$ cat src/rtl/motor_cmd_pkg.sv
// rtl/motor_cmd_pkg.sv - shared ramp state type, default sizes and packed-bus helper
// Used by motor_cmd_arbiter and motor_ramp (import motor_cmd_pkg::*).
// Contents: ramp_state_t, DEF_SPEED_W, DEF_RAMP_DIV, src_speed_at().
package motor_cmd_pkg;

  typedef enum logic [1:0] {HOLD, UP, DOWN, REVERSE} ramp_state_t;

  localparam int DEF_SPEED_W  = 4;
  localparam int DEF_RAMP_DIV = 1000000;

  // Widest packed source bus and speed field the helper can extract from.
  localparam int MAX_BUS_W   = 256;
  localparam int MAX_SPEED_W = 32;

  // Returns the speed field of source idx from a packed bus of width-bit fields.
  function automatic logic [MAX_SPEED_W-1:0] src_speed_at(
    input logic [MAX_BUS_W-1:0] bus,
    input int                   idx,
    input int                   width
  );
    logic [MAX_BUS_W-1:0]   shifted;
    logic [MAX_SPEED_W-1:0] field;
    shifted = bus >> (idx * width);
    field   = '0;
    for (int b = 0; b < MAX_SPEED_W; b++) begin
      if (b < width) field[b] = shifted[b];
    end
    return field;
  endfunction

endpackage

$ cat src/rtl/motor_ramp.sv
// rtl/motor_ramp.sv - soft-start ramp with safe reversal for the applied speed/turn
// Ports:
//   clk100, reset          clock and synchronous active-high reset
//   tgt_speed, tgt_turn    target the output ramps towards
//   speed, turn            applied (ramped) speed and direction, registered
//   busy                   high while speed/turn differ from the target
//   settled                one-cycle pulse in the first cycle busy is low again
module motor_ramp
  import motor_cmd_pkg::*;
#(
  parameter int SPEED_W  = DEF_SPEED_W,
  parameter int RAMP_DIV = DEF_RAMP_DIV
) (
  input  logic               clk100,
  input  logic               reset,
  input  logic [SPEED_W-1:0] tgt_speed,
  input  logic               tgt_turn,
  output logic [SPEED_W-1:0] speed,
  output logic               turn,
  output logic               busy,
  output logic               settled
);

  localparam int               CNT_W    = (RAMP_DIV > 1) ? $clog2(RAMP_DIV) : 1;
  localparam logic [CNT_W-1:0] CNT_LAST = CNT_W'(RAMP_DIV - 1);

  logic [CNT_W-1:0] tick_cnt;
  logic             tick;
  ramp_state_t      state;
  ramp_state_t      state_next;

  // Free-running divider: retargeting never restarts it.
  assign tick = (tick_cnt == CNT_LAST);

  // Direction must match before any acceleration: slow to zero, flip, then climb.
  always_comb begin
    state_next = HOLD;
    if (turn != tgt_turn)        state_next = (speed != '0) ? DOWN : REVERSE;
    else if (speed < tgt_speed)  state_next = UP;
    else if (speed > tgt_speed)  state_next = DOWN;
  end

  always_ff @(posedge clk100) begin
    if (reset) begin
      tick_cnt <= '0;
      state    <= HOLD;
      speed    <= '0;
      turn     <= 1'b0;
      busy     <= 1'b0;
      settled  <= 1'b0;
    end else begin
      tick_cnt <= tick ? '0 : tick_cnt + 1'b1;
      state    <= state_next;
      busy     <= (state_next != HOLD);
      settled  <= (state != HOLD) && (state_next == HOLD);
      if (tick) begin
        case (state_next)
          UP:      if (speed != '1) speed <= speed + 1'b1;
          DOWN:    if (speed != '0) speed <= speed - 1'b1;
          REVERSE: turn <= tgt_turn;
          default: ;
        endcase
      end
    end
  end

endmodule

$ cat src/rtl/motor_cmd_arbiter.sv
// rtl/motor_cmd_arbiter.sv - N-source motor command selector feeding a soft-start ramp
// Optional feature: define MOTOR_CMD_WDOG_EN to add a command watchdog (WDOG_CYCLES, wdog_trip).
// Ports:
//   clk100, reset                   clock and synchronous active-high reset
//   src_speed/src_turn/src_done     per-source command; rising src_done = new command
//   mode_manual, sel                manual select (sel >= N_SRC picks source 0) or auto
//   speed, turn                     ramped outputs to the driver
//   active_src                      source currently providing the target
//   busy, settled                   ramp in progress / one-cycle end-of-ramp pulse
//   new_cmd                         one-cycle pulse on an accepted command edge
//   wdog_trip                       (watchdog build only) target forced to zero
module motor_cmd_arbiter
  import motor_cmd_pkg::*;
#(
  parameter int N_SRC    = 2,
  parameter int SPEED_W  = DEF_SPEED_W,
  parameter int RAMP_DIV = DEF_RAMP_DIV,
`ifdef MOTOR_CMD_WDOG_EN
  parameter int WDOG_CYCLES = 200000000,
`endif
  localparam int SEL_W   = $clog2(N_SRC)
) (
  input  logic                     clk100,
  input  logic                     reset,
  input  logic [N_SRC*SPEED_W-1:0] src_speed,
  input  logic [N_SRC-1:0]         src_turn,
  input  logic [N_SRC-1:0]         src_done,
  input  logic                     mode_manual,
  input  logic [SEL_W-1:0]         sel,
  output logic [SPEED_W-1:0]       speed,
  output logic                     turn,
  output logic [SEL_W-1:0]         active_src,
  output logic                     busy,
  output logic                     settled,
`ifdef MOTOR_CMD_WDOG_EN
  output logic                     wdog_trip,
`endif
  output logic                     new_cmd
);

  logic [N_SRC-1:0]   done_q;
  logic [N_SRC-1:0]   rise;
  logic               rise_any;
  logic [SEL_W-1:0]   rise_idx;
  logic [SEL_W-1:0]   sel_eff;
  logic [SEL_W-1:0]   pick;
  logic               cmd_accept;
  logic [SPEED_W-1:0] tgt_speed;
  logic               tgt_turn;
  logic [SPEED_W-1:0] ramp_tgt_speed;

  assign rise    = src_done & ~done_q;
  assign sel_eff = (int'(sel) < N_SRC) ? sel : '0;

  // Lowest-index rising source wins when several arrive together.
  always_comb begin
    rise_any = |rise;
    rise_idx = '0;
    for (int i = N_SRC - 1; i >= 0; i--) begin
      if (rise[i]) rise_idx = SEL_W'(i);
    end
  end

  assign pick       = mode_manual ? sel_eff : rise_idx;
  assign cmd_accept = mode_manual ? rise[sel_eff] : rise_any;

  // Manual mode tracks the selected source every cycle; auto mode only
  // reloads on a command edge, so a manual->auto switch keeps the last target.
  always_ff @(posedge clk100) begin
    if (reset) begin
      done_q     <= '0;
      new_cmd    <= 1'b0;
      active_src <= '0;
      tgt_speed  <= '0;
      tgt_turn   <= 1'b0;
    end else begin
      done_q  <= src_done;
      new_cmd <= cmd_accept;
      if (mode_manual || rise_any) begin
        active_src <= pick;
        tgt_speed  <= SPEED_W'(src_speed_at(MAX_BUS_W'(src_speed), int'(pick), SPEED_W));
        tgt_turn   <= src_turn[pick];
      end
    end
  end

`ifdef MOTOR_CMD_WDOG_EN
  logic [31:0] wdog_cnt;

  // Saturates at WDOG_CYCLES; only an accepted command re-arms it.
  always_ff @(posedge clk100) begin
    if (reset || cmd_accept) begin
      wdog_cnt  <= '0;
      wdog_trip <= 1'b0;
    end else if (wdog_cnt == 32'(WDOG_CYCLES)) begin
      wdog_trip <= 1'b1;
    end else begin
      wdog_cnt <= wdog_cnt + 1'b1;
    end
  end

  assign ramp_tgt_speed = wdog_trip ? '0 : tgt_speed;
`else
  assign ramp_tgt_speed = tgt_speed;
`endif

  motor_ramp #(
    .SPEED_W  (SPEED_W),
    .RAMP_DIV (RAMP_DIV)
  ) u_ramp (
    .clk100    (clk100),
    .reset     (reset),
    .tgt_speed (ramp_tgt_speed),
    .tgt_turn  (tgt_turn),
    .speed     (speed),
    .turn      (turn),
    .busy      (busy),
    .settled   (settled)
  );

endmodule

$ cat config.mk
export PLATFORM = asap7
export DESIGN_NAME = motor_cmd_arbiter
export DESIGN_NICKNAME = d
export VERILOG_FILES = /design/src/rtl/motor_cmd_pkg.sv /design/src/rtl/motor_ramp.sv /design/src/rtl/motor_cmd_arbiter.sv
export SDC_FILE = /design/constraint.sdc
export NUM_CORES = 1
export LEC_CHECK = 0
export BUFFER_PORTS_ARGS = -buffer_cell BUFx2_ASAP7_75t_R
export CAP_MARGIN = 30
export CORE_MARGIN = 0.5
export CORE_UTILIZATION = 58
export CORNER = BC
export DETAILED_ROUTE_END_ITERATION = 16
export GPL_TIMING_DRIVEN = 0
export PLACE_DENSITY = 0.93
export SLEW_MARGIN = 15
export SYNTH_ARGS = -nofsm -noshare
export SYNTH_HDL_FRONTEND = slang
export SYNTH_SLANG_ARGS = --single-unit
$ cat constraint.sdc
# times in ps, capacitances in fF
create_clock -name clk100 -period 360 [get_ports clk100]
set_input_delay 54 -clock clk100 [delete_from_list [all_inputs] [get_ports clk100]]
set_output_delay 54 -clock clk100 [all_outputs]
set_load 1 [all_outputs]
$ cat asap7_excerpts/config.mk
# Some lines of asap7/config.mk
# The design's config.mk overrides what is set with ?=.
export DONT_USE_CELLS          = *x1p*_ASAP7* *xp*_ASAP7*
export DONT_USE_CELLS          += SDF* ICG*
export IO_PLACER_H             ?= M4
export IO_PLACER_V             ?= M5
export MIN_ROUTING_LAYER       ?= M2
export MIN_CLK_ROUTING_LAYER   ?= M4
export MAX_ROUTING_LAYER       ?= M7
$ cat asap7_excerpts/tech.lef
# Some lines of asap7/lef/asap7_tech_1x_201209.lef
LAYER M1
  TYPE ROUTING ;
  DIRECTION VERTICAL ;
  PITCH 0.036 ;
  WIDTH 0.018 ;
END M1
LAYER M2
  TYPE ROUTING ;
  DIRECTION HORIZONTAL ;
  WIDTH 0.018 ;
  PITCH 0.045 0.036 ;
END M2
LAYER M3
  TYPE ROUTING ;
  DIRECTION VERTICAL ;
  PITCH 0.036 ;
  WIDTH 0.018 ;
END M3
LAYER M4
  TYPE ROUTING ;
  DIRECTION HORIZONTAL ;
  PITCH 0.048 ;
  WIDTH 0.024 ;
END M4
LAYER M5
  TYPE ROUTING ;
  DIRECTION VERTICAL ;
  PITCH 0.048 ;
  WIDTH 0.024 ;
END M5
LAYER M6
  TYPE ROUTING ;
  DIRECTION HORIZONTAL ;
  PITCH 0.064 ;
  WIDTH 0.032 ;
END M6
LAYER M7
  TYPE ROUTING ;
  DIRECTION VERTICAL ;
  PITCH 0.064 ;
  WIDTH 0.032 ;
  TYPE ROUTING ;
  DIRECTION VERTICAL ;
END M7
# Some lines of asap7/lef/asap7sc7p5t_28_R_1x_220121a.lef
SITE asap7sc7p5t
  CLASS CORE ;
  SIZE 0.054 BY 0.270 ;
END asap7sc7p5t
$ cat asap7_excerpts/setRC.tcl
# Some lines of asap7/setRC.tcl
# kohm/um and fF/um, for estimates until the routed wires are extracted.
set_layer_rc -layer M2 -resistance 4.62311E-02 -capacitance 1.84542E-01
set_layer_rc -layer M3 -resistance 3.63251E-02 -capacitance 1.53955E-01
set_layer_rc -layer M4 -resistance 2.03083E-02 -capacitance 1.89434E-01
set_layer_rc -layer M5 -resistance 1.93005E-02 -capacitance 1.71593E-01
set_layer_rc -layer M6 -resistance 1.18619E-02 -capacitance 1.76146E-01
set_layer_rc -layer M7 -resistance 1.25311E-02 -capacitance 1.47030E-01
set_wire_rc -signal -resistance 3.23151E-02 -capacitance 1.73323E-01
set_wire_rc -clock -resistance 5.13971E-02 -capacitance 1.44549E-01
$ cat asap7_excerpts/cells.lib
/* Excerpt of the cell library that the flow read, with its values unchanged. Cells: for some kinds
   of gate, the type with the most total area after synthesis (run 1). It also covers part of the
   worst setup path after layout (run 1). Delay tables are given for some arcs of that path. Of an
   arc's conditions, only those that set its delay on the path are kept. The other tables are
   samples, cut to their first index points. Units and nominal conditions, the same in each file,
   are given once. Everything else is left out. */
/* asap7/lib/NLDM/asap7sc7p5t_AO_RVT_FF_nldm_211120.lib.gz */
library (asap7sc7p5t_AO_RVT_FF_nldm_211120) {
  delay_model : table_lookup;
  capacitive_load_unit (1,ff);
  leakage_power_unit : "1pW";
  time_unit : "1ps";
  voltage_unit : "1V";
  nom_temperature : 0;
  nom_voltage : 0.77;
  operating_conditions (PVT_0P77V_0C) {
    process : 1;
    temperature : 0;
    voltage : 0.77;
  }
  lu_table_template (delay_template_7x7_x1) {
    variable_1 : input_net_transition;
    variable_2 : total_output_net_capacitance;
  }
  cell (AO21x1_ASAP7_75t_R) {
    area : 0.08748;
    leakage_power () {
      value : 82.0151;
    }
    pin (Y) {
      direction : output;
      function : "(A1 * A2) + (B)";
    }
    pin (A1) {
      direction : input;
      capacitance : 0.620008;
      rise_capacitance : 0.620008;
      fall_capacitance : 0.611597;
    }
    pin (A2) {
      direction : input;
      capacitance : 0.634173;
      rise_capacitance : 0.634173;
      fall_capacitance : 0.634001;
    }
    pin (B) {
      direction : input;
      capacitance : 0.634463;
      rise_capacitance : 0.626818;
      fall_capacitance : 0.634463;
    }
  }
  cell (AO32x1_ASAP7_75t_R) {
    area : 0.11664;
    pin (Y) {
      direction : output;
      function : "(A1 * A2 * A3) + (B1 * B2)";
      timing () {
        related_pin : "B1";
        timing_sense : positive_unate;
        timing_type : combinational;
        when : "(A1 * A2 * !A3 * B2)";
        cell_rise (delay_template_7x7_x1) {
          index_1 ("5, 10, 20, 40, 80, 160, 320");
          index_2 ("0.72, 1.44, 2.88, 5.76, 11.52, 23.04, 46.08");
          values ( \
            "16.8329, 19.613, 24.254, 32.4048, 47.7453, 77.9582, 138.234", \
            "18.3232, 21.0975, 25.7432, 33.883, 49.1919, 79.4527, 139.728", \
            "20.9916, 23.7609, 28.403, 36.5695, 51.9224, 82.1477, 142.43", \
            "25.0875, 27.9222, 32.6875, 40.9668, 56.3739, 86.591, 146.889", \
            "30.5432, 33.4858, 38.3202, 46.7112, 62.3064, 92.6008, 152.949", \
            "37.4331, 40.6787, 45.7846, 54.3027, 69.8692, 100.239, 161.05", \
            "45.7148, 49.4236, 55.0615, 64.0474, 79.7327, 110.122, 170.542" \
          );
        }
      }
    }
    pin (A1) {
      direction : input;
      capacitance : 0.555933;
      rise_capacitance : 0.551033;
      fall_capacitance : 0.555933;
    }
    pin (A2) {
      direction : input;
      capacitance : 0.469737;
      rise_capacitance : 0.469737;
      fall_capacitance : 0.466388;
    }
    pin (A3) {
      direction : input;
      capacitance : 0.517448;
      rise_capacitance : 0.517448;
      fall_capacitance : 0.513832;
    }
    pin (B1) {
      direction : input;
      capacitance : 0.485909;
      rise_capacitance : 0.485159;
      fall_capacitance : 0.485909;
    }
    pin (B2) {
      direction : input;
      capacitance : 0.443089;
      rise_capacitance : 0.443089;
      fall_capacitance : 0.437955;
    }
  }
}
/* asap7/lib/NLDM/asap7sc7p5t_SIMPLE_RVT_FF_nldm_211120.lib.gz */
library (asap7sc7p5t_SIMPLE_RVT_FF_nldm_250407) {
  lu_table_template (delay_template_7x7) {
    variable_1 : input_net_transition;
    variable_2 : total_output_net_capacitance;
  }
  cell (AND3x1_ASAP7_75t_R) {
    area : 0.08748;
    cell_leakage_power : 64.4823;
    leakage_power () {
      value : 64.4823;
    }
    pin (Y) {
      direction : output;
      function : "(A * B * C)";
      timing () {
        related_pin : "A";
        timing_sense : positive_unate;
        timing_type : combinational;
        cell_rise (delay_template_7x7) {
          index_1 ("5, 10, 20, 40, 80, 160, 320");
          index_2 ("0.72, 1.44, 2.88, 5.76, 11.52, 23.04, 46.08");
          values ( \
            "16.0344, 18.6404, 23.0903, 31.0843, 46.3355, 76.5464, 136.823", \
            "17.3127, 19.9042, 24.3472, 32.3537, 47.6155, 77.8285, 138.107", \
            "19.8466, 22.4517, 26.9087, 34.9106, 50.1874, 80.3965, 140.697", \
            "23.2598, 25.891, 30.4629, 38.6268, 53.9673, 84.1819, 144.492", \
            "28.0943, 30.7526, 35.2763, 43.4149, 58.9087, 89.3045, 149.595", \
            "34.8629, 37.6854, 42.2992, 50.426, 65.7889, 96.2693, 156.899", \
            "44.3464, 47.5245, 52.4611, 60.7998, 76.2058, 106.644, 167.15" \
          );
        }
      }
    }
    pin (A) {
      direction : input;
      capacitance : 0.653322;
      rise_capacitance : 0.652422;
      fall_capacitance : 0.653322;
    }
    pin (B) {
      direction : input;
      capacitance : 0.612447;
      rise_capacitance : 0.612447;
      fall_capacitance : 0.601276;
    }
    pin (C) {
      direction : input;
      capacitance : 0.645417;
      rise_capacitance : 0.645417;
      fall_capacitance : 0.633478;
    }
  }
  cell (FAx1_ASAP7_75t_R) {
    area : 0.20412;
    pin (CON) {
      direction : output;
      function : "(!A * !B) + (!A * !CI) + (!B * !CI)";
      timing () {
        related_pin : "CI";
        timing_sense : negative_unate;
        timing_type : combinational;
        when : "(!A * B)";
        cell_rise (delay_template_7x7) {
          index_1 ("5, 10, 20, 40, 80, 160, 320");
          index_2 ("0.72, 1.44, 2.88, 5.76, 11.52, 23.04, 46.08");
          values ( \
            "13.4748, 17.357, 24.9282, 39.8634, 69.5852, 128.93, 247.564", \
            "14.9002, 18.8075, 26.4331, 41.4159, 71.1427, 130.533, 249.192", \
            "17.9819, 21.8717, 29.5052, 44.5427, 74.3594, 133.754, 252.422", \
            "23.0376, 27.7676, 35.8551, 50.8996, 80.7694, 140.195, 258.893", \
            "29.8491, 36.0523, 46.5197, 63.7903, 93.7402, 153.196, 271.911", \
            "39.5308, 47.439, 60.9668, 83.2717, 119.301, 179.353, 298.026", \
            "53.6574, 63.7387, 81.1901, 110.409, 157.159, 230.078, 350.627" \
          );
        }
      }
    }
    pin (SN) {
      direction : output;
      function : "(A * B * !CI) + (A * !B * CI) + (!A * B * CI) + (!A * !B * !CI)";
    }
    pin (A) {
      direction : input;
      capacitance : 2.04328;
      rise_capacitance : 2.04328;
      fall_capacitance : 2.0414;
    }
    pin (B) {
      direction : input;
      capacitance : 2.24198;
      rise_capacitance : 2.23871;
      fall_capacitance : 2.24198;
    }
    pin (CI) {
      direction : input;
      capacitance : 1.65129;
      rise_capacitance : 1.64904;
      fall_capacitance : 1.65129;
    }
  }
  cell (NAND2x1_ASAP7_75t_R) {
    area : 0.08748;
    cell_leakage_power : 73.0228;
    leakage_power () {
      value : 73.0228;
    }
    pin (Y) {
      direction : output;
      function : "(!A) + (!B)";
    }
    pin (A) {
      direction : input;
      capacitance : 1.07898;
      rise_capacitance : 1.07898;
      fall_capacitance : 1.04531;
    }
    pin (B) {
      direction : input;
      capacitance : 1.08055;
      rise_capacitance : 1.07894;
      fall_capacitance : 1.08055;
    }
  }
  cell (XNOR2x2_ASAP7_75t_R) {
    area : 0.16038;
    cell_leakage_power : 154.365;
    leakage_power () {
      value : 154.365;
    }
    pin (Y) {
      direction : output;
      function : "(A * B) + (!A * !B)";
    }
    pin (A) {
      direction : input;
      capacitance : 1.08224;
      rise_capacitance : 1.07583;
      fall_capacitance : 1.08224;
    }
    pin (B) {
      direction : input;
      capacitance : 1.01434;
      rise_capacitance : 1.01434;
      fall_capacitance : 0.918217;
    }
  }
}
/* asap7/lib/NLDM/asap7sc7p5t_SEQ_RVT_FF_nldm_220123.lib */
library (asap7sc7p5t_SEQ_RVT_FF_nldm_220123) {
  power_lut_template (passive_power_template_7x1) {
    variable_1 : input_transition_time;
  }
  cell (DFFHQNx1_ASAP7_75t_R) {
    area : 0.2916;
    leakage_power () {
      value : 150.698;
    }
    pin (QN) {
      direction : output;
      function : "IQN";
    }
    pin (CLK) {
      direction : input;
      capacitance : 0.52201;
      rise_capacitance : 0.517449;
      fall_capacitance : 0.52201;
      internal_power () {
        when : "(!D * !QN)";
        fall_power (passive_power_template_7x1) {
          index_1 ("5, 10");
          values ( \
            "0.729938, 0.724046" \
          );
        }
      }
    }
    pin (D) {
      direction : input;
      capacitance : 0.62135;
      rise_capacitance : 0.62135;
      fall_capacitance : 0.619256;
    }
    ff (IQN,IQNN) {
      clocked_on : "CLK";
      next_state : "!D";
    }
  }
}
# Yosys cells after proc, flatten, opt, wreduce, memory -nomap -nowiden
# Index checks and enable logic that the tools add are counted.
# word_totals
elab_cells	55
out_inout_bits	9
register_bits	38
inputBits	16
# classes
mux	15
n_bitwise	2
eq_ne	8
shift	1
reduce_logical	11
order_cmp	4
add_sub_neg	3
# ops
operator	count
$add 20x1->20 const B	1
$eq 20x20->1 const B	1
$mux 1	9
$mux 4	2
$pmux 4 s2	1
$shr 8x3->4	1
$mux 2	3
$reduce_bool 2->1	3
$add 4x1->4 const B	1
$eq 2x2->1 const B	2
$gt 4x4->1	1
$lt 1x2->1 const B	2
$lt 4x4->1	1
$ne 2x1->1 const B	2
$ne 4x4->1 const B	1
$reduce_and 4->1	1
$reduce_bool 4->1	1
$reduce_or 2->1	2
$sub 4x1->4 const B	1
$and 2x2->2	1
$eq 2x1->1 const B	1
$logic_not 2->1	1
$not 2->2	1
$reduce_and 2->1	1
other kinds (3)	3

# Longest topological paths before layout
# Gate-level depths: netlist (run 1).
# depth
depth_word	7
depth_mapped	11
depth_no_buf	9

# Modules after synthesis
# A second synthesis (run 1) with hierarchy kept.
# unflattened
cells_unflattened	222
area_unflattened_um2	30.603
# by_module_without_submodules
module	n_inst	area_per_inst_um2	seq_area_each_um2	cells_each
motor_ramp	1	22.016	8.456	163
motor_cmd_arbiter	1	8.588	2.624	59

# Worst setup path after synthesis (run 1)
# Ideal clock, no wire load.
# synth_timing
path_type	reg2reg
startpoint	register u_ramp.tick_cnt[0]
endpoint	register u_ramp.tick_cnt[18]
t_required_ps	344.8
arrival_time_ps	245.0
path_buffers	1
path_stages_with_launch	8
path_slack_ps	99.7
cell_sequence	DFFHQNx1 OR5x1 BUFx3 OR5x2 OR5x2 OR4x1 NAND2x1 AND3x2
# synth_via
elab_chain_len	2
elab_cells_between_ends	3
cone_classes	1 x add/sub; 1 x eq/ne; 1 x reduce/logical
# synth_rtl
element	line	text
from (decl)	motor_ramp.sv:27	logic [CNT_W-1:0] tick_cnt;
from (signal assigned)	motor_ramp.sv:52	tick_cnt <= tick ? '0 : tick_cnt + 1'b1;
branches (longest 2 deep; another with $add 20x1->20)	n/a	
# Several ways; the timed one is not identified.
# A chain may end at the register's enable or synchronous reset.

# Worst setup path after layout (run 1)
# layout_timing
startpoint	register tgt_turn
endpoint	register u_ramp.speed[2]
# layout_via
elab_chain_len	5
elab_cells_between_ends	9
cone_classes	5 x eq/ne; 2 x mux; 2 x reduce/logical
# layout_rtl
element	line	text
from (decl)	motor_cmd_arbiter.sv:49	logic tgt_turn;
from (signal assigned)	motor_cmd_arbiter.sv:82	tgt_turn <= src_turn[pick];
$ne 1x1->1 (*)	motor_ramp.sv:38	if (turn != tgt_turn) state_next = (speed != '0) ? DOWN : REVERSE;
$mux 2 (*)	motor_ramp.sv:38	
$eq 2x2->1 / $eq 2x1->1 (equally long branches)	motor_ramp.sv:57	case (state_next)
$ne 2x1->1 (no line) / $reduce_bool 2->1 (equally long branches)	n/a	
$reduce_and 4->1 (no line)	n/a	
to (signal assigned)	motor_ramp.sv:58	UP: if (speed != '1) speed <= speed + 1'b1;
to (signal assigned)	motor_ramp.sv:59	DOWN: if (speed != '0) speed <= speed - 1'b1;
to (decl)	motor_ramp.sv:18	output logic [SPEED_W-1:0] speed,
# Mark *: on every way between the ends. The rest lies on a longest branch, timed or not.

# Use of the excerpt's cells after synthesis (run 1)
# synth_cells_by_type
cell	count	total_area_um2
DFFHQNx1	38	11.081
AND3x1	21	1.837
NAND2x1	20	1.750
AO21x1	15	1.312
XNOR2x2	7	1.123
AO32x1	2	0.233
FAx1	1	0.204
other types (25)	105	10.264
all cells	209	27.804

# Cell delays on the worst setup path of the routed design (run 1)
# Extracted parasitics: loads include the wires, and delays are computed at the effective capacitance, not at the whole load.
# layout_path_start
path_type	reg2reg
launch_clk_at_ps	39.3
# layout_arcs
cell	arc	edges	input_wire_delay_ps	input_slew_ps	fanout	output_load_fF	cell_delay_ps
DFFHQNx1	CLK to QN	rise to rise	0.0	26.3	4	5.05	54.6
XOR2x2	B to Y	rise to rise	0.3	39.3	3	2.90	35.1
AND5x1	E to Y	rise to rise	0.3	14.0	4	4.29	40.1
NOR2x1	B to Y	rise to fall	0.3	33.5	2	1.69	14.3
OA21x2	B to Y	fall to fall	0.1	16.6	1	0.66	15.0
BUFx2	A to Y	fall to fall	0.1	6.1	5	5.33	18.9
FAx1	CI to CON	fall to rise	0.5	17.2	2	1.68	22.2
AND3x1	A to Y	rise to rise	0.2	36.9	2	1.75	26.3
AO32x1	B1 to Y	rise to rise	0.2	15.8	1	0.84	20.3
AO21x1	A1 to Y	rise to rise	0.1	10.6	1	0.72	13.3
# layout_path_end
arrival_time_ps	301.4
t_required_ps	392.1
path_slack_ps	90.7

==> impl_metrics.tcl, run 1 <==
set metrics [dict create \
    status "finished, final reports clean" \
    worstMarginPinSlew_ps 58.6 \
    start_util 0.601 \
    async_reset_ff_frac 0 \
    seq_power_share 0.482 \
    synthToLayoutAreaGrowth_pct 15.4 \
    dieArea_um2 62.8 \
    dr.pass1.iters 3 \
    cts_hold_buf 0 \
    multi_input_area_um2 15.5 \
    final_util 0.693 \
    grt_usage 0.0937 \
    finalClockSkew_ps 3.77 \
    power.internal_mw 0.271 \
    synth-main-ff-cell "DFFHQNx1" \
    gp_congestion 0.502 \
    register_area_um2 11.1 \
    h-tree-depth 2 \
    io_pins 25 \
    power_mw 0.355 \
    grt_setup_unrepaired "false" \
    grt_overflow_total 0 \
    dp_slack_ps 91.9 \
    die_w_um 7.92 \
    p_sw_mw 0.0830 \
    cp.required_ps 392 \
    p_per_area_nw_per_um2 11000 \
    start_kind "flip-flop" \
    wl_m3_um 208 \
    totalWireLength_um 413 \
    setup_violations 0 \
    end_kind "flip-flop" \
    tns_ps 0 \
    cp_max_fo 5 \
    clockPowerShare 0.386 \
    cts_resized 0 \
    drt_iter0_drc 37 \
    report.final.slew_viol_count 0 \
    drive_above_1_share 0.392 \
    die_y_um 7.92 \
    num_antenna_cells 0 \
    cts_tree "done" \
    path_cells "XOR2x2, AND5x1, NOR2x1, OA21x2, BUFx2, FAx1, AND3x1, AO32x1, AO21x1" \
    dp_cells 282 \
    ys_warn_count 1 \
    drc 0 \
    fin_nets 256 \
    synth.net_count 226 \
    worst_slew_margin_rel 0.817 \
    dpl_cell_area_um2 30.9 \
    finalInstanceArea_um2 32.1 \
    drt-vias-per-instance 6.23 \
    leakagePower_nw 20.9 \
    num_rows 25 \
    maxCapViolations 0 \
    fin_ws_ps 90.7 \
    hold_viol 0 \
    grt_pass1_wl_um 709 \
    slowest_delay_ps 55 \
    grt_pass1_vias 1771 \
    route.m4.wl_um 23 \
    post-route-period-util 0.748 \
    final_cells 290 \
    combPwrFrac 0.132 \
    synth_seq_cells 38 \
    ir_drop_mv 2.06 \
    fmax_mhz 3710 \
    min-delay-path-class "in -> reg" \
    slowest_stage "DFFHQNx1" \
    dpl.hpwl_um 326 \
    nFillCells 230 \
    drtAntennaViolNets 0 \
    wl_per_cell_um 1.42 \
    clock-sinks 38 \
    numCtsBuffers 5 \
    path_clk_slew_ps 26 \
    cts_max_path_buffers 2 \
    cts-root-buf "BUFx2" \
    core-area_um2 46.3 \
    num_vias 1807 \
    ys_seq_area_frac 0.399 \
    grt_max_degree 13 \
    timing_worst_setup_path_type "reg -> reg" \
    syn_inst 209 \
    port_buffers 23 \
    syn_area_um2 27.8 \
    post-route-min-period_ps 269 \
    synth_top_area_share 0.399 \
    synth_area_per_cell_um2 0.133 \
    cp.arrival_ps 301 \
    switching_share 0.234 \
    wl_m2_um 164 \
    synth_top_cell_by_area "DFFHQNx1" \
    hold_slack_ps 25.4 \
    insertion_delay_ps 40 \
    synth_cell_types 32 \
    postCtsSetupBuffers 0 \
    synth.area.top_cells "DFFHQNx1, AND3x1, NAND2x1, AND2x2, AO21x1" \
]
==> worst max-delay path: cells and delay by family, from the launching register on <==
kind	cells	cell delay [ps]
and+or+nand+nor	3	81
DFF	1	55
AOI/OAI and AO/OA	3	49
xor gates and xnor gates	1	35
adders and majority gates	1	22
buffers and inverters	1	19
==> registers in the layout, summed over array words and instances (netlist names) <==
| signal | cells |
|---|---|
| active_src | 1 |
| done_q | 2 |
| new_cmd | 1 |
| ramp_tgt_speed | 4 |
| tgt_turn | 1 |
| u_ramp.busy | 1 |
| u_ramp.settled | 1 |
| u_ramp.speed | 4 |
| u_ramp.state | 2 |
| u_ramp.tick_cnt | 20 |
| u_ramp.turn | 1 |
==> synthesized netlist by cell type, types with 2 or more instances <==
library cell   n
AND3x1        21
OR3x1          4
AO21x1        15
OR2x2          6
AND4x1         4
AOI221x1       2
AO32x1         2
OR2x4          4
OA211x2        6
BUFx2          5
AND2x2        18
NOR2x1         4
AOI21x1        5
AND5x1         3
INVx1         18
OR5x2          2
OAI21x1        5
XOR2x2         5
NAND2x1       20
OA21x2         4
OR3x4          2
DFFHQNx1      38
XNOR2x2        7
==> power by group through the flow <==
stage / sequential [mW] / combinational (mW) / clock [mW]
finish: 0.171 / 0.0467 / 0.137
global route: 0.171 / 0.0485 / 0.142
CTS: 0.171 / 0.0468 / 0.138
detailed placement: 0.177 / 0.0466 / 0
global placement: 0.177 / 0.0462 / 0
floorplan: 0.177 / 0.0383 / 0
==> cells in the final DEF, fill, tap and decap left out <==
cell type	netlist	final
AND2x2	18	18
AND2x4	1	1
AND3x1	21	21
AND3x2	1	1
AND4x1	4	4
AND5x1	3	3
AO21x1	15	15
AO22x1	1	1
AO31x2	1	1
AO32x1	2	2
AOI21x1	5	5
AOI221x1	2	2
BUFx12	0	1
BUFx2	5	33
BUFx24	0	1
BUFx3	1	1
BUFx4f	0	1
DFFHQNx1	38	38
FAx1	1	1
INVx1	18	18
NAND2x1	20	20
NAND3x1	1	1
NOR2x1	4	4
OA211x2	6	6
OA21x2	4	4
OAI21x1	5	5
OR2x2	6	6
OR2x4	4	4
OR3x1	4	4
OR3x4	2	2
OR4x1	1	1
OR5x1	1	1
OR5x2	2	2
XNOR2x2	7	7
XOR2x2	5	5
==> kinds of logic after synthesis <==
| kind of cell | after synthesis | synth area share |
|---|---|---|
| compound gates | 41 | 0.165 |
| xor+xnor | 12 | 0.0692 |
| fa+ha+maj | 1 | 0.00734 |
| buf+inv | 24 | 0.0446 |
| flops | 38 | 0.399 |
| simple gates | 93 | 0.315 |
==> worst paths after layout <==
check	startpoint	to	slack [ps]	depth (start not counted)
setup / recovery	tgt_turn	u_ramp.speed[2]	91	9
hold / removal	reset	active_src	25	2
setup reg to reg	tgt_turn	u_ramp.speed[2]	91	9
hold reg to reg	u_ramp.state[1]	u_ramp.settled	42	2
==> layer usage <==
metal | GRT usage | vias up | part of all wire
M2 | 0.191 | 946 | 0.40
M7 | 0 | - | 0
M4 | 0.0369 | 22 | 0.056
M6 | 0 | 0 | 0
M3 | 0.192 | 65 | 0.50
M5 | 0.0350 | 0 | 0.041
M1 | - | 774 | -
==> final cells by class <==
type / instances / area share
timing repair buffer: 23 / 0.0522
multi-input combinational: 147 / 0.483
sequential: 38 / 0.345
clock buffer: 8 / 0.0359
buffer: 6 / 0.0141
inverter: 18 / 0.0245
tap: 50 / 0.0454
(Power assumes the default switching activity.)
==> run 2, diff against run 1 <==
--- a/config.mk
+++ b/config.mk
@@ -8,11 +8,11 @@
 export BUFFER_PORTS_ARGS = -buffer_cell BUFx2_ASAP7_75t_R
 export CAP_MARGIN = 30
 export CORE_MARGIN = 0.5
-export CORE_UTILIZATION = 58
+export CORE_UTILIZATION = 52
 export CORNER = BC
 export DETAILED_ROUTE_END_ITERATION = 16
 export GPL_TIMING_DRIVEN = 0
-export PLACE_DENSITY = 0.93
+export PLACE_DENSITY = 0.89
 export SLEW_MARGIN = 15
 export SYNTH_ARGS = -nofsm -noshare
 export SYNTH_HDL_FRONTEND = slang
==> constraint.sdc (replaced) <==
# times in ps, capacitances in fF
create_clock -name clk100 -period 220 [get_ports clk100]
set_input_delay 33 -clock clk100 [delete_from_list [all_inputs] [get_ports clk100]]
set_output_delay 33 -clock clk100 [all_outputs]
set_load 1 [all_outputs]
==> impl_metrics.tcl, run 2 (synthesis results as in run 1) <==
set metrics [dict create \
    status "finished with violations" \
    violations "negative setup slack" \
    grt_usage 0.0908 \
    drc 0 \
    num_vias 2035 \
    report.final.slew_viol_count 0 \
    numCtsBuffers 5 \
    insertion_delay_ps 39 \
    end_kind "flip-flop" \
    largest_register_ffs 20 \
    post-route-period-util 1.07 \
    clock-sinks 38 \
    start_util 0.547 \
    port_buffers 23 \
    io_pins 25 \
    fin_nets 279 \
    p_per_area_nw_per_um2 16300 \
    power_mw 0.564 \
    multi_input_area_um2 16.1 \
    min-delay-path-class "in -> reg" \
    maxCapViolations 0 \
    synthToLayoutAreaGrowth_pct 24.6 \
    dpl_cell_area_um2 31.4 \
    dp_slack_ps -48.9 \
    fin_ws_ps -15.5 \
    grt_setup_unrepaired "true" \
    nFillCells 210 \
    regMostFlops "u_ramp.tick_cnt" \
    dpl.hpwl_um 324 \
    drtAntennaViolNets 0 \
    grt_pass1_vias 1898 \
    drt_iter0_drc 39 \
    register_area_um2 11.1 \
    totalWireLength_um 477 \
    post-route-min-period_ps 236 \
    worst_slew_margin_rel 0.812 \
    h-tree-depth 2 \
    cp.arrival_ps 269 \
    cts_max_path_buffers 2 \
    dieArea_um2 69.1 \
    drive_above_1_share 0.475 \
    final_common_cell "DFFHQNx1" \
    ir_drop_mv 4.20 \
    path_clk_slew_ps 26 \
    grt_overflow_total 0 \
    finalClockSkew_ps 4.07 \
    die_w_um 8.31 \
    setup_violations 6 \
    wl_per_cell_um 1.51 \
    cp.required_ps 254 \
    drt-vias-per-instance 6.46 \
    num_rows 26 \
    cts-root-buf "BUFx2" \
    layout_common_cells "DFFHQNx1, BUFx2, BUFx3, NAND2x1, AND3x1" \
    hold_viol 0 \
    num_antenna_cells 0 \
    cts_tree "done" \
    grt_max_degree 13 \
    leakagePower_nw 24.0 \
    worstMarginPinSlew_ps 60.2 \
    dr.pass1.iters 4 \
    grt_pass1_wl_um 797 \
    gp_congestion 0.505 \
    start_kind "flip-flop" \
    die_y_um 8.31 \
    core-area_um2 50.8 \
    fmax_mhz 4250 \
    finalInstanceArea_um2 34.6 \
    cp_max_fo 5 \
    timing_worst_setup_path_type "reg -> reg" \
]
-- run 2: changes by cell type in the layout (fill, tap and decap cells not counted), sizes merged --
cell  change
BUF      +23
-- run 2: worst max-delay path, stage by stage (launching register included) --
cell      delay [ps]
DFFHQNx2          45
OR5x1             36
OR5x2             40
OR5x2             46
OR3x1             27
XNOR2x2           23
AND2x4            13
-- run 2: metal layers --
layer  part of all wire  vias up  global-route usage  routed length [um]
M4                0.075       17              0.0269                  36
M2                 0.39     1091               0.200                 186
M3                 0.50      107               0.189                 240
M7                    0        -                   0                   0
M6                    0        0                   0                   0
M5                0.025        0              0.0230                  12
M1                    -      820                   -                   -
-- run 2: path summary, 6_finish.rpt --
check / start / end / slack, ps / depth (start not counted)
max: u_ramp.tick_cnt[0] / u_ramp.tick_cnt[19] / -16 / 6
min: src_done[0] / done_q[0] / 6 / 2
max reg2reg: u_ramp.tick_cnt[0] / u_ramp.tick_cnt[19] / -16 / 6
min reg2reg: u_ramp.state[1] / u_ramp.settled / 42 / 2
-- run 2: area by class of cell --
class                   count  share of cell area
flip-flops and latches     38               0.322
inverters                  18              0.0227
multi-input cells         147               0.464
plain buffers               4             0.00926
repair buffers             48               0.112
well taps                  52              0.0438
clock buffers               8              0.0274
-- run 2: where the power goes --
part	total (mW)	internal (mW)	switching [mW]	leakage [nW]
registers	0.277	0.271	0.00606	6.36
clock network	0.190	0.102	0.0875	0.761
logic	0.0971	0.0537	0.0434	16.9
total	0.564	0.427	0.137	24.0
-- run 2: what timing repair did --
action                     4_1_cts  5_1_grt
pin swaps                       11        7
gates resized for setup          6        2
hold buffers                     0        0
setup endpoints to repair       12       12
setup buffers                   22        3
hold endpoints to repair         0        0
-- run 2: stage by stage --
stage	std cells	setup TNS, ps	util	hold WS, ps
detailed placement	284	-309	0.619	41.7
finish	315	-53.6	0.682	6.28
global placement	284	-279	0.619	41.0
global route	315	-88.1	0.682	4.56
CTS	313	-100	0.676	6.09
floorplan	209	-174	-	36.0
==> run 3, diff against run 2 <==
--- a/config.mk
+++ b/config.mk
@@ -7,7 +7,6 @@
 export LEC_CHECK = 0
 export BUFFER_PORTS_ARGS = -buffer_cell BUFx2_ASAP7_75t_R
 export CAP_MARGIN = 30
-export CORE_MARGIN = 0.5
 export CORE_UTILIZATION = 52
 export CORNER = BC
 export DETAILED_ROUTE_END_ITERATION = 16
==> impl_metrics.tcl, run 3 (synthesis results as in run 1) <==
set metrics [dict create \
    worstMarginPinSlew_ps 60.9 \
    layout_common_cells "DFFHQNx1, BUFx2, BUFx3, AND3x1, NAND2x1" \
    h-tree-depth 2 \
    grt_setup_unrepaired "true" \
    final_common_cell "DFFHQNx1" \
    fin_ws_ps -21.0 \
    regMostFlops "u_ramp.tick_cnt" \
    insertion_delay_ps 40 \
    end_kind "flip-flop" \
    dpl.hpwl_um 323 \
    largest_register_ffs 20 \
    min-delay-path-class "in -> reg" \
    nFillCells 230 \
    violations "negative setup slack" \
    grt_usage 0.0710 \
    die_y_um 9.31 \
    grt_max_degree 13 \
    grt_pass1_vias 1852 \
    start_kind "flip-flop" \
    route.m4.wl_um 49 \
    cts_hold_buf 0 \
    gp_congestion 0.506 \
    drtAntennaViolNets 0 \
    p_per_area_nw_per_um2 15400 \
    status "finished with violations" \
    drive_above_1_share 0.487 \
    totalWireLength_um 483 \
    num_rows 26 \
    fmax_mhz 4150 \
    timing_worst_setup_path_type "reg -> reg" \
    clock-sinks 38 \
    grt_pass1_wl_um 795 \
    wl_per_cell_um 1.52 \
    cts_max_path_buffers 2 \
    dieArea_um2 86.7 \
    grt_overflow_total 0 \
    die_w_um 9.31 \
    start_util 0.547 \
    drc 0 \
    leakagePower_nw 24.7 \
    worst_slew_margin_rel 0.810 \
    post-route-period-util 1.10 \
    num_vias 1993 \
    power_mw 0.535 \
    finalClockSkew_ps 4.24 \
    dp_slack_ps -48.1 \
    core-area_um2 50.8 \
    synthToLayoutAreaGrowth_pct 25.3 \
    drt_iter0_drc 31 \
    dr.pass1.iters 2 \
    maxCapViolations 0 \
    io_pins 25 \
    cp.required_ps 254 \
    cp.arrival_ps 275 \
    post-route-min-period_ps 241 \
    port_buffers 23 \
    setup_violations 10 \
    cp_max_fo 6 \
    wl_m3_um 237 \
    drt-vias-per-instance 6.29 \
    fin_nets 281 \
    hold_viol 0 \
    ir_drop_mv 3.77 \
    numCtsBuffers 5 \
    num_antenna_cells 0 \
    cts_tree "done" \
    cts-root-buf "BUFx2" \
    wl_m2_um 178 \
    report.final.slew_viol_count 0 \
    path_clk_slew_ps 26 \
]
==> run 3: worst paths after layout <==
| check | start | end | slack, ps | cells past startpoint |
|---|---|---|---|---|
| min | src_done[0] | done_q[0] | 6 | 2 |
| max | u_ramp.tick_cnt[0] | u_ramp.tick_cnt[19] | -21 | 6 |
| min reg2reg | u_ramp.state[1] | u_ramp.settled | 41 | 2 |
| max reg2reg | u_ramp.tick_cnt[0] | u_ramp.tick_cnt[19] | -21 | 6 |
==> run 3: repair_timing <==
action / in CTS / in global routing
endpoints found under the setup margin: 12 / 13
pin swaps: 11 / 10
hold endpoints to repair: 0 / 0
resized for setup: 8 / 4
setup buffers: 21 / 6
==> run 3: final cells by class <==
type                    count  area (um^2)  area share
multi-input cells         147         16.1       0.463
flip-flops and latches     38         11.2       0.320
clock buffers               7        0.671      0.0193
clock inverters             1        0.102     0.00293
inverters                  18        0.787      0.0226
repair buffers             50         4.16       0.119
plain buffers               4        0.321     0.00921
well taps                  52         1.52      0.0435
==> run 3: critical path: stages (launching register included) <==
cell	delay, ps
DFFHQNx2	46
OR5x1	38
OR5x2	41
OR5x2	47
OR3x1	27
XNOR2x2	23
AND2x4	13
==> run 3: report_power, final <==
group          switching (mW)  internal (mW)  total, mW  leakage, nW
sequential            0.00659          0.271      0.278         6.41
combinational          0.0424         0.0524     0.0949         17.7
clock                  0.0910         0.0712      0.162        0.571
==> run 3: routing by layer <==
metal,vias to the layer above,track usage
M1,824,-
M2,1041,0.144
M3,109,0.143
M4,17,0.0328
M5,2,0.0269
M6,0,0
M7,-,0
==> run 3: stage by stage <==
step | util | std cells | hold WS, ps | cell area (um^2) | TNS, ps
after global placement | 0.619 | 284 | 41.0 | 31.4 | -280
after CTS | 0.673 | 312 | 5.57 | 34.2 | -113
after floorplan | - | 209 | 36.0 | 28.3 | -174
after global routing | 0.686 | 317 | 3.93 | 34.8 | -143
final | 0.686 | 317 | 5.55 | 34.8 | -108
after detailed placement | 0.619 | 284 | 41.1 | 31.4 | -297
